File: config.mk
export PLATFORM = asap7
export DESIGN_NAME = execute_pipe_flat
export DESIGN_NICKNAME = d
export VERILOG_FILES = /design/src/rtl/riscv_pkg.sv /design/src/rtl/execute_pipe_if.sv /design/src/rtl/alu.sv /design/src/rtl/muldiv_iter.sv /design/src/rtl/execute_pipe.sv /design/src/flat_wrapper.sv
export SDC_FILE = /design/constraint.sdc
export NUM_CORES = 2
export LEC_CHECK = 0
export BUFFER_PORTS_ARGS = -buffer_cell BUFx2_ASAP7_75t_R
export CAP_MARGIN = 20
export CORE_MARGIN = 1.5
export CORE_UTILIZATION = 25
export CORNER = TC
export DETAILED_ROUTE_END_ITERATION = 16
export HOLD_SLACK_MARGIN = 5.0
export REMOVE_ABC_BUFFERS = 1
export SYNTH_ARGS = -nofsm -noshare
export SYNTH_HDL_FRONTEND = slang
export SYNTH_SLANG_ARGS = --single-unit
File: constraint.sdc
# times in ps, capacitances in fF
create_clock -name clk -period 760 [get_ports clk]
set_input_delay 38 -clock clk [delete_from_list [all_inputs] [get_ports clk]]
set_output_delay 38 -clock clk [all_outputs]
set_load 10 [all_outputs]
File: src/rtl/riscv_pkg.sv
// Shared core definitions: opcodes, branch conditions, ALU and mul/div encodings,
// and the execute-stage mul/div FSM states.
package riscv_pkg;

    localparam logic [6:0] OP_BRANCH = 7'h63;
    localparam logic [6:0] OP_JAL    = 7'h6F;
    localparam logic [6:0] OP_JALR   = 7'h67;
    localparam logic [6:0] OP_OP     = 7'h33;

    localparam logic [2:0] BR_EQ  = 3'd0;
    localparam logic [2:0] BR_NE  = 3'd1;
    localparam logic [2:0] BR_LT  = 3'd4;
    localparam logic [2:0] BR_GE  = 3'd5;
    localparam logic [2:0] BR_LTU = 3'd6;
    localparam logic [2:0] BR_GEU = 3'd7;

    typedef enum logic [3:0] {
        ALU_ADD   = 4'd0,
        ALU_SUB   = 4'd1,
        ALU_SLL   = 4'd2,
        ALU_SLT   = 4'd3,
        ALU_SLTU  = 4'd4,
        ALU_XOR   = 4'd5,
        ALU_SRL   = 4'd6,
        ALU_SRA   = 4'd7,
        ALU_OR    = 4'd8,
        ALU_AND   = 4'd9,
        ALU_PASSB = 4'd10
    } alu_op_e;

    typedef enum logic [2:0] {
        MD_MUL    = 3'd0,
        MD_MULH   = 3'd1,
        MD_MULHSU = 3'd2,
        MD_MULHU  = 3'd3,
        MD_DIV    = 3'd4,
        MD_DIVU   = 3'd5,
        MD_REM    = 3'd6,
        MD_REMU   = 3'd7
    } md_op_e;

    typedef enum logic [1:0] {
        IDLE = 2'd0,
        BUSY = 2'd1,
        DONE = 2'd2
    } md_state_e;

    // Divide and remainder ops all have funct3[2] set.
    function automatic logic md_is_div(md_op_e op);
        return op[2];
    endfunction

    // rs1 is treated as signed by MULH, MULHSU, DIV and REM.
    function automatic logic md_a_signed(md_op_e op);
        return (op == MD_MULH) || (op == MD_MULHSU) || (op == MD_DIV) || (op == MD_REM);
    endfunction

    // rs2 is treated as signed by MULH, DIV and REM.
    function automatic logic md_b_signed(md_op_e op);
        return (op == MD_MULH) || (op == MD_DIV) || (op == MD_REM);
    endfunction

endpackage

File: src/rtl/execute_pipe_if.sv
// ID/EX -> EX/MEM bundle for the execute stage.
// Handshake: an instruction is taken on a rising clk edge where in_valid && in_ready
// and flush is low; the producer holds its fields stable while in_valid is high and
// in_ready is low. out_valid marks a result; while out_valid && out_stall every out_*
// and redirect field stays frozen until the consumer drops out_stall.
interface execute_pipe_if #(parameter int XLEN = 32);
    import riscv_pkg::*;

    logic            in_valid;
    logic            in_ready;
    logic [6:0]      opcode;
    logic [2:0]      funct3;
    logic            is_muldiv;
    logic            alusrc;
    logic [3:0]      aluctrl;
    logic            addupper;
    logic            jbmux;
    logic [XLEN-1:0] rs1;
    logic [XLEN-1:0] rs2;
    logic [XLEN-1:0] imm;
    logic [XLEN-1:0] pc;
    logic [4:0]      rd;
    logic            flush;
    logic            out_stall;
    logic            out_valid;
    logic [XLEN-1:0] out_result;
    logic [4:0]      out_rd;
    logic [XLEN-1:0] out_rs2;
    logic            redirect;
    logic [XLEN-1:0] redirect_pc;
    md_state_e       fsm_state;

    modport master (
        output in_valid, opcode, funct3, is_muldiv, alusrc, aluctrl, addupper, jbmux,
               rs1, rs2, imm, pc, rd, flush, out_stall,
        input  in_ready, out_valid, out_result, out_rd, out_rs2, redirect, redirect_pc,
               fsm_state
    );

    modport slave (
        input  in_valid, opcode, funct3, is_muldiv, alusrc, aluctrl, addupper, jbmux,
               rs1, rs2, imm, pc, rd, flush, out_stall,
        output in_ready, out_valid, out_result, out_rd, out_rs2, redirect, redirect_pc,
               fsm_state
    );

endinterface

File: src/rtl/alu.sv
// Shared integer ALU used by the execute stage.
module alu
    import riscv_pkg::*;
#(
    parameter int XLEN = 32
) (
    input  logic [XLEN-1:0] a,
    input  logic [XLEN-1:0] b,
    input  alu_op_e         op,
    output logic [XLEN-1:0] y
);

    localparam int SW = $clog2(XLEN);

    logic [SW-1:0] shamt;
    assign shamt = b[SW-1:0];

    // Pure combinational operation select.
    always_comb begin
        y = '0;
        case (op)
            ALU_ADD:   y = a + b;
            ALU_SUB:   y = a - b;
            ALU_SLL:   y = a << shamt;
            ALU_SLT:   y = {{(XLEN-1){1'b0}}, ($signed(a) < $signed(b))};
            ALU_SLTU:  y = {{(XLEN-1){1'b0}}, (a < b)};
            ALU_XOR:   y = a ^ b;
            ALU_SRL:   y = a >> shamt;
            ALU_SRA:   y = $signed(a) >>> shamt;
            ALU_OR:    y = a | b;
            ALU_AND:   y = a & b;
            ALU_PASSB: y = b;
            default:   y = '0;
        endcase
    end

endmodule

File: src/rtl/muldiv_iter.sv
// Iterative multiply/divide: one shift-add or restoring-divide step per cycle on
// operand magnitudes, with sign fix-up applied combinationally to the final value.
module muldiv_iter
    import riscv_pkg::*;
#(
    parameter int XLEN = 32
) (
    input  logic            clk,
    input  logic            rst,
    input  logic            kill,
    input  logic            start,
    input  md_op_e          op,
    input  logic [XLEN-1:0] a,
    input  logic [XLEN-1:0] b,
    output logic            busy,
    output logic            done,
    output logic [XLEN-1:0] result
);

    localparam int CW = $clog2(XLEN);

    logic [CW-1:0]     count;
    logic [2*XLEN-1:0] acc;        // mul: {high, low/multiplier}; div: {remainder, quotient}
    logic [XLEN-1:0]   mag_op;     // multiplicand or divisor magnitude
    md_op_e            op_q;
    logic              neg_q;      // product or quotient must be negated
    logic              neg_r;      // remainder must be negated
    logic              div0;

    logic              a_neg, b_neg;
    logic [XLEN-1:0]   mag_a, mag_b;
    logic [XLEN:0]     mul_sum;
    logic [XLEN:0]     div_shift, div_diff;
    logic [2*XLEN-1:0] acc_next;

    assign a_neg = md_a_signed(op) & a[XLEN-1];
    assign b_neg = md_b_signed(op) & b[XLEN-1];
    assign mag_a = a_neg ? -a : a;
    assign mag_b = b_neg ? -b : b;

    // The step completing this cycle is the last one.
    assign done = busy && (count == '0);

    // One iteration of the active algorithm.
    always_comb begin
        mul_sum   = {1'b0, acc[2*XLEN-1:XLEN]} + (acc[0] ? {1'b0, mag_op} : '0);
        div_shift = {acc[2*XLEN-1:XLEN], acc[XLEN-1]};
        div_diff  = div_shift - {1'b0, mag_op};
        acc_next  = {mul_sum, acc[XLEN-1:1]};
        if (md_is_div(op_q)) begin
            if (!div_diff[XLEN]) acc_next = {div_diff[XLEN-1:0], acc[XLEN-2:0], 1'b1};
            else                 acc_next = {div_shift[XLEN-1:0], acc[XLEN-2:0], 1'b0};
        end
    end

    // Operand latch on start, then one step per cycle until the count runs out.
    always_ff @(posedge clk) begin
        if (rst) begin
            busy   <= 1'b0;
            count  <= '0;
            acc    <= '0;
            mag_op <= '0;
            op_q   <= MD_MUL;
            neg_q  <= 1'b0;
            neg_r  <= 1'b0;
            div0   <= 1'b0;
        end else if (kill) begin
            busy  <= 1'b0;
            count <= '0;
        end else if (start) begin
            busy  <= 1'b1;
            count <= CW'(XLEN - 1);
            op_q  <= op;
            neg_q <= a_neg ^ b_neg;
            neg_r <= a_neg;
            div0  <= (b == '0);
            if (md_is_div(op)) begin
                acc    <= {{XLEN{1'b0}}, mag_a};
                mag_op <= mag_b;
            end else begin
                acc    <= {{XLEN{1'b0}}, mag_b};
                mag_op <= mag_a;
            end
        end else if (busy) begin
            acc <= acc_next;
            if (count == '0) busy <= 1'b0;
            else             count <= count - 1'b1;
        end
    end

    logic [2*XLEN-1:0] prod;
    logic [XLEN-1:0]   quo, rem;
    assign prod = neg_q ? -acc : acc;
    assign quo  = acc[XLEN-1:0];
    assign rem  = acc[2*XLEN-1:XLEN];

    // Final result select with sign and divide-by-zero handling.
    always_comb begin
        result = '0;
        case (op_q)
            MD_MUL:    result = prod[XLEN-1:0];
            MD_MULH,
            MD_MULHSU,
            MD_MULHU:  result = prod[2*XLEN-1:XLEN];
            MD_DIV:    result = div0 ? '1 : (neg_q ? -quo : quo);
            MD_DIVU:   result = div0 ? '1 : quo;
            MD_REM:    result = neg_r ? -rem : rem;
            MD_REMU:   result = rem;
            default:   result = '0;
        endcase
    end

endmodule

File: src/rtl/execute_pipe.sv
// Pipelined execute stage: ALU, branch resolution, PC redirect and a registered
// EX/MEM result; M-extension ops go to the iterative mul/div unit.
module execute_pipe
    import riscv_pkg::*;
#(
    parameter int XLEN      = 32,
    parameter bit MD_ENABLE = 1'b1
) (
    input logic           clk,
    input logic           rst,
    execute_pipe_if.slave bus
);

    md_state_e       state, state_next;
    logic            hold, accept, md_start, sc_accept;
    logic [XLEN-1:0] alu_a, alu_b, alu_y;
    logic [XLEN-1:0] target, pc_plus4, sc_result;
    logic            br_cond, is_branch, is_jump, take;
    logic            md_busy, md_done;
    logic [XLEN-1:0] md_result;
    logic [4:0]      md_rd;
    logic [XLEN-1:0] md_rs2;
    md_op_e          md_op;

    assign hold         = bus.out_valid && bus.out_stall;
    assign bus.in_ready = (state == IDLE) && !md_busy && !hold;
    assign accept       = bus.in_valid && bus.in_ready && !bus.flush;
    assign md_start     = accept && bus.is_muldiv && MD_ENABLE;
    assign sc_accept    = accept && !md_start;
    assign md_op        = md_op_e'(bus.funct3);
    assign bus.fsm_state = state;

    assign alu_a = bus.addupper ? bus.pc : bus.rs1;
    assign alu_b = bus.alusrc ? bus.imm : bus.rs2;

    alu #(.XLEN(XLEN)) u_alu (
        .a  (alu_a),
        .b  (alu_b),
        .op (alu_op_e'(bus.aluctrl)),
        .y  (alu_y)
    );

    // Branch condition from the raw register operands.
    always_comb begin
        br_cond = 1'b0;
        case (bus.funct3)
            BR_EQ:   br_cond = (bus.rs1 == bus.rs2);
            BR_NE:   br_cond = (bus.rs1 != bus.rs2);
            BR_LT:   br_cond = ($signed(bus.rs1) <  $signed(bus.rs2));
            BR_GE:   br_cond = ($signed(bus.rs1) >= $signed(bus.rs2));
            BR_LTU:  br_cond = (bus.rs1 <  bus.rs2);
            BR_GEU:  br_cond = (bus.rs1 >= bus.rs2);
            default: br_cond = 1'b0;
        endcase
    end

    assign is_branch = (bus.opcode == OP_BRANCH);
    assign is_jump   = (bus.opcode == OP_JAL) || (bus.opcode == OP_JALR);
    assign take      = is_jump || (is_branch && br_cond);
    assign target    = bus.jbmux ? (alu_y & ~XLEN'(1)) : (bus.pc + bus.imm);
    assign pc_plus4  = bus.pc + XLEN'(4);
    // With the mul/div unit absent, M-extension ops retire here with a zero result.
    assign sc_result = is_jump ? pc_plus4 : (bus.is_muldiv ? '0 : alu_y);

    generate
        if (MD_ENABLE) begin : g_md
            muldiv_iter #(.XLEN(XLEN)) u_md (
                .clk    (clk),
                .rst    (rst),
                .kill   (bus.flush),
                .start  (md_start),
                .op     (md_op),
                .a      (bus.rs1),
                .b      (bus.rs2),
                .busy   (md_busy),
                .done   (md_done),
                .result (md_result)
            );
        end else begin : g_no_md
            assign md_busy   = 1'b0;
            assign md_done   = 1'b0;
            assign md_result = '0;
        end
    endgenerate

    // Mul/div FSM state register.
    always_ff @(posedge clk) begin
        if (rst) state <= IDLE;
        else     state <= state_next;
    end

    // Mul/div FSM next state; flush always returns to IDLE.
    always_comb begin
        state_next = state;
        case (state)
            IDLE:    if (md_start) state_next = BUSY;
            BUSY:    if (md_done)  state_next = DONE;
            DONE:    if (!hold)    state_next = IDLE;
            default: state_next = IDLE;
        endcase
        if (bus.flush) state_next = IDLE;
    end

    // Destination and store data of the mul/div op, held until it retires.
    always_ff @(posedge clk) begin
        if (rst) begin
            md_rd  <= '0;
            md_rs2 <= '0;
        end else if (md_start) begin
            md_rd  <= bus.rd;
            md_rs2 <= bus.rs2;
        end
    end

    // EX/MEM result register: flush wins, then stall hold, then new results.
    always_ff @(posedge clk) begin
        if (rst) begin
            bus.out_valid   <= 1'b0;
            bus.out_result  <= '0;
            bus.out_rd      <= '0;
            bus.out_rs2     <= '0;
            bus.redirect    <= 1'b0;
            bus.redirect_pc <= '0;
        end else if (bus.flush) begin
            bus.out_valid <= 1'b0;
            bus.redirect  <= 1'b0;
        end else if (hold) begin
            bus.out_valid <= 1'b1;
        end else if (sc_accept) begin
            bus.out_valid   <= 1'b1;
            bus.out_result  <= sc_result;
            bus.out_rd      <= bus.rd;
            bus.out_rs2     <= bus.rs2;
            bus.redirect    <= take;
            bus.redirect_pc <= target;
        end else if (state == DONE) begin
            bus.out_valid  <= 1'b1;
            bus.out_result <= md_result;
            bus.out_rd     <= md_rd;
            bus.out_rs2    <= md_rs2;
            bus.redirect   <= 1'b0;
        end else begin
            bus.out_valid <= 1'b0;
            bus.redirect  <= 1'b0;
        end
    end

endmodule
File: src/flat_wrapper.sv
// flat-port wrapper written by rule: the top's interface ports become plain ports
module execute_pipe_flat import riscv_pkg::*;
#(
    parameter int XLEN      = 32,
    parameter bit MD_ENABLE = 1'b1
)
  (clk, rst, bus_in_valid, bus_opcode, bus_funct3, bus_is_muldiv, bus_alusrc, bus_aluctrl, bus_addupper, bus_jbmux, bus_rs1, bus_rs2, bus_imm, bus_pc, bus_rd, bus_flush, bus_out_stall, bus_in_ready, bus_out_valid, bus_out_result, bus_out_rd, bus_out_rs2, bus_redirect, bus_redirect_pc, bus_fsm_state);
  execute_pipe_if #(.XLEN(XLEN)) bus_i ();
  input logic clk;
  input logic rst;
  input wire logic [$bits(bus_i.in_valid)-1:0] bus_in_valid;
  input wire logic [$bits(bus_i.opcode)-1:0] bus_opcode;
  input wire logic [$bits(bus_i.funct3)-1:0] bus_funct3;
  input wire logic [$bits(bus_i.is_muldiv)-1:0] bus_is_muldiv;
  input wire logic [$bits(bus_i.alusrc)-1:0] bus_alusrc;
  input wire logic [$bits(bus_i.aluctrl)-1:0] bus_aluctrl;
  input wire logic [$bits(bus_i.addupper)-1:0] bus_addupper;
  input wire logic [$bits(bus_i.jbmux)-1:0] bus_jbmux;
  input wire logic [$bits(bus_i.rs1)-1:0] bus_rs1;
  input wire logic [$bits(bus_i.rs2)-1:0] bus_rs2;
  input wire logic [$bits(bus_i.imm)-1:0] bus_imm;
  input wire logic [$bits(bus_i.pc)-1:0] bus_pc;
  input wire logic [$bits(bus_i.rd)-1:0] bus_rd;
  input wire logic [$bits(bus_i.flush)-1:0] bus_flush;
  input wire logic [$bits(bus_i.out_stall)-1:0] bus_out_stall;
  output wire logic [$bits(bus_i.in_ready)-1:0] bus_in_ready;
  output wire logic [$bits(bus_i.out_valid)-1:0] bus_out_valid;
  output wire logic [$bits(bus_i.out_result)-1:0] bus_out_result;
  output wire logic [$bits(bus_i.out_rd)-1:0] bus_out_rd;
  output wire logic [$bits(bus_i.out_rs2)-1:0] bus_out_rs2;
  output wire logic [$bits(bus_i.redirect)-1:0] bus_redirect;
  output wire logic [$bits(bus_i.redirect_pc)-1:0] bus_redirect_pc;
  output wire logic [$bits(bus_i.fsm_state)-1:0] bus_fsm_state;
  assign bus_i.in_valid = bus_in_valid;
  assign bus_i.opcode = bus_opcode;
  assign bus_i.funct3 = bus_funct3;
  assign bus_i.is_muldiv = bus_is_muldiv;
  assign bus_i.alusrc = bus_alusrc;
  assign bus_i.aluctrl = bus_aluctrl;
  assign bus_i.addupper = bus_addupper;
  assign bus_i.jbmux = bus_jbmux;
  assign bus_i.rs1 = bus_rs1;
  assign bus_i.rs2 = bus_rs2;
  assign bus_i.imm = bus_imm;
  assign bus_i.pc = bus_pc;
  assign bus_i.rd = bus_rd;
  assign bus_i.flush = bus_flush;
  assign bus_i.out_stall = bus_out_stall;
  assign bus_in_ready = bus_i.in_ready;
  assign bus_out_valid = bus_i.out_valid;
  assign bus_out_result = bus_i.out_result;
  assign bus_out_rd = bus_i.out_rd;
  assign bus_out_rs2 = bus_i.out_rs2;
  assign bus_redirect = bus_i.redirect;
  assign bus_redirect_pc = bus_i.redirect_pc;
  assign bus_fsm_state = bus_i.fsm_state;
  execute_pipe #(.XLEN(XLEN), .MD_ENABLE(MD_ENABLE)) u_core (.clk(clk), .rst(rst), .bus(bus_i));
endmodule
==> results.md <==
- Among the stages of the critical path, the cell type that occurs most often is OA21x2.
- The count of buffers added on input and output ports is approximately 260.
- STA classifies the critical path startpoint as a flip-flop.
- The floorplan step set the die height to 50.2 um.
- Pin placement for this block handled between 200 and 300 I/O pins.
- Setup repair after global routing left no endpoint under its margin.
- The maximum number of pins on one net before global-route repair is 105.
- The library cells used most frequently in the layout, excluding fill and tap cells, are AO21x1 (617), AND2x2 (511), XNOR2x2 (394), INVx1 (311), OA211x2 (302).
- The adder and majority gate portion of the synthesized area is 3.15%.
- In this run, placement finished with an instance count of 5290.
- The final route contains 50800 vias.
- The worst setup path is captured at a flip-flop.
- After clock tree synthesis, the setup repair step added 0 buffers.
- The total global routing overflow is 0.
- The critical-path cell with the highest stage delay is DFFHQNx2.
- After routing, the total negative slack on setup checks comes to 0 ps.
- For this run, the leading register cell type out of synthesis is DFFHQNx1.
- The basic-gate share of the synthesized area counting and, or, nand and nor cells is 25.9%.
- In this run, distinct cell masters in the synthesized netlist total 44.
- The power share of the clock group is 26.2%.
- The total of hold buffers inserted after clock tree synthesis is 39.
- At the worst endpoint, the required time is 820 ps.
- The non-filler instance count after layout is 5363.
- The post-detailed-route wirelength per cell is 4.01 um.
- For the pin with the worst max-slew slack, the measured transition is 277 ps.
- The synthesis-stage register bit count is 250.
- By area, the combinational part of the netlist is dominated by compound AO/OA/AOI/OAI gates.
- The cell taking the most area after synthesis is DFFHQNx1.
- The cell area power density is slightly above 3000 mW/mm^2.
- In this run the number of H-tree levels came out at 1.
- The final wirelength is about 22000 um.
- The critical path goes through OR3x1, FAx1, FAx1, OA21x2, OA21x2, OA21x2, AOI221x1, OA222x2, AND5x1, OA211x2, AO32x1, AO21x1, XNOR2x2, OA22x2, AOI21x1.
- In the post-synthesis netlist, the biggest area contributors are DFFHQNx1 (13%), XNOR2x2 (11%), AO21x1 (9.7%).
- The die covers 0.00252 sq mm.
- Of the available clock period, the critical path in the final layout requires 84.9%.
- The synthesized instance count is 4961.
- The all-layer global routing usage is about a tenth.
- For this run, the number of Yosys warnings is 1.
- The flow ran to the end, and the final reports show no timing, DRC or antenna violations.
- The fraction of synthesized cell area taken by the top area cell type is 13.1%.
- The top achievable clock speed is ~1.5 GHz.
- The share of total power dissipated in combinational logic is between 40% and 50%.
- For this run, the slowest stage of the critical path takes 95 ps.
- The mean area per synthesized cell is ~0.11 sq um.
- The cell-internal power is between 1 and 1.5 mW.
- The final antenna-violating net count is 0.
- The most frequent standard cell in the layout excluding fill and tap cells is AO21x1.
- After clock tree synthesis, the clock-pin slew on the worst setup and hold paths is ~18 ps.
- Compared with the post-synthesis result, the final layout area differs by 3.82%.
- Per report_power, the sequential group accounts for 24.7% of the total.
- The starting density of the core is approximately a quarter.
- The layout cell share with drive strength beyond 1 is 45.6%.
- The number of filler cells placed in the layout is 9799.
- The switching part of the total power is 37.8%.
- Of all nets on the critical path, the largest fanout is 16.
- The combined area of all synthesized cells is 556 sq um.
- The kind of cell with the highest combined delay along the critical path is compound AO/OA/AOI/OAI gates.
- Counting flops with an async set or reset pin after synthesis yields a share of 0%.
- The leakage power total is between 500 and 600 nW.
- The critical path contains buffers and inverters numbering 0 combined.
- The number of DRC markers in iteration 0 is 1353.
- The number of slew-limit violations in the final report came to 0.
- CTS placed an instance of BUFx16f at the clock tree root.
- The minimum clock period is around 650 ps.
- For this run, design rule violations remaining after detail routing come to 0.
- On the final layout, the worst clock skew is 9.83 ps.
- The worst hold-check path type is in -> reg.
- The core box area is 0.00221 sq mm.
- The worst pin sits at a relative slew slack of 13.4%.
- The synthesized netlist devotes 35.4% of its cell area to compound gates.
- The number of buffers between clock root and the deepest sink is 3.
- Across the run, the number of max-cap violations was 0.
- Gates resized during post-CTS repair numbered 0.
- The detailed-routing iteration count for the pre-antenna-repair pass is 5.
- The floorplan step set the die width to between 50 and 60 um.
- The TritonCTS clock tree is built.
- The repair_antennas step left the layout with diodes totalling 0.
- The classification of the worst setup path is reg -> reg.
- The net switching component of the power is around 0.67 mW.
- The via count of the first global-routing pass is 42600.
- The finished cells cover 577 sq um.
- The largest voltage drop on the vdd net is 0.00211 V.
- The initialized floorplan defines 174 standard-cell rows.
- The setup violation total in the final timing report is 0.
- Once detailed placement completed, the half-perimeter wirelength came to 16900 um.
- Data arrives at the worst endpoint at just over 700 ps.
- The later pin in the worst-skew pair is clocked with a latency of 86 ps.
- The weighted congestion reported at the end of routability-driven placement is 0.680.
- Clock tree synthesis inserted a total of 19 buffers.
- The share of synthesized area occupied by flip-flops and latches is a little over an eighth.
- Of the total synthesized cell area, the portion taken by XOR and XNOR cells is 14.3%.
- The placed instance area is 563 sq um.
- In the routed layout, each cell is associated on average with a via count of 9.47.
- The hold violation count in the final report was 0.
- The net count reported at finish is around 5000.
- The first global-routing pass estimated 29400 um of wire.
- The number of clock sinks seen by CTS is 250.
## registers in the layout (all words and copies together), names as in the netlist
| register | count |
|---|---|
| u_core.g_md.u_md.acc | 64 |
| u_core.bus.out_result | 32 |
| u_core.bus.out_rs2 | 32 |
| u_core.bus.redirect_pc | 32 |
| u_core.g_md.u_md.mag_op | 32 |
| u_core.md_rs2 | 32 |
| u_core.bus.out_rd | 5 |
| u_core.g_md.u_md.count | 5 |
| u_core.md_rd | 5 |
| u_core.g_md.u_md.op_q | 3 |
| u_core.bus.fsm_state | 2 |
| u_core.bus.out_valid | 1 |
| u_core.bus.redirect | 1 |
| u_core.g_md.u_md.busy | 1 |
| u_core.g_md.u_md.div0 | 1 |
| u_core.g_md.u_md.neg_q | 1 |
| u_core.g_md.u_md.neg_r | 1 |
## through the flow
stage                     hold slack [ps]  total power [mW]  util, %  worst slack, ps
after global placement               58.2              1.30     25.4              130
final                                12.1              1.77     26.1              114
after CTS                            5.16              1.76     26.0              126
after floorplan                      32.7              1.13        -             -219
after global routing                 9.13              1.81     26.1             94.5
after detailed placement             57.9              1.30     25.4              126
## synthesized netlist by cell type (14+ instances only)
master    instances
AO32x1           62
XOR2x2           98
BUFx2           419
AOI211x1         74
AND5x1           14
AO21x1          619
OAI21x1          82
OA211x2         302
AND3x1          212
OR4x1            49
XNOR2x2         394
AND4x1           76
OA21x2          226
AOI221x1         21
MAJx2           124
INVx1           314
AND2x2          511
OR2x2           132
OR3x1           200
AOI21x1         115
DFFHQNx1        250
OA22x2           21
NAND2x1         237
NOR2x1          139
AO221x1         129
AO22x1           36
## path summary, 6_finish.rpt
| kind | startpoint | endpoint | slack [ps] | cells past startpoint |
|---|---|---|---|---|
| worst min-delay path | bus_rs2[11] | u_core.md_rs2[11] | 12 | 2 |
| worst max-delay path | u_core.g_md.u_md.acc[0] | u_core.g_md.u_md.acc[58] | 114 | 15 |
| worst min register to register | u_core.bus.out_rs2[24] | u_core.bus.out_rs2[24] | 58 | 1 |
| worst max register to register | u_core.g_md.u_md.acc[0] | u_core.g_md.u_md.acc[58] | 114 | 15 |
## final cells by class
class                   instances  area, sq um  share of cell area, %
clock buffers                  25         9.30                   1.61
clock inverters                 8         1.95                  0.338
inverters                     317         14.0                   2.42
multi-input cells            3969          438                   75.9
flip-flops and latches        250         72.9                   12.6
well taps                     436         12.7                   2.20
repair buffers                358         28.2                   4.88
## logic make-up after synthesis
| kind of cell | after synthesis |
|---|---|
| adder cells (fa/ha/maj) | 130 |
| XOR/XNOR | 497 |
| flip-flops | 250 |
| AND/OR/NAND/NOR | 1601 |
| AO/OA/AOI/OAI | 1741 |
| buffers and inverters | 742 |
## power by group through the flow
| stage | Clock (mW) | Sequential [mW] | Combinational [mW] |
|---|---|---|---|
| after floorplan | 0 | 0.448 | 0.681 |
| after detailed placement | 0 | 0.450 | 0.850 |
| after global placement | 0 | 0.450 | 0.848 |
| after global routing | 0.476 | 0.438 | 0.891 |
| after CTS | 0.464 | 0.437 | 0.856 |
| final | 0.464 | 0.437 | 0.871 |
## metal layers
metal / global-route usage, % / vias up / wire [um]
M5: 2.73 / 24 / 1030
M4: 3.96 / 627 / 3110
M2: 19.7 / 28000 / 6810
M1: - / 17600 / -
M7: 0.194 / - / 51
M3: 20.2 / 4533 / 10500
M6: 0.00242 / 11 / 7
Note: power is estimated with default switching activity, not from simulation.
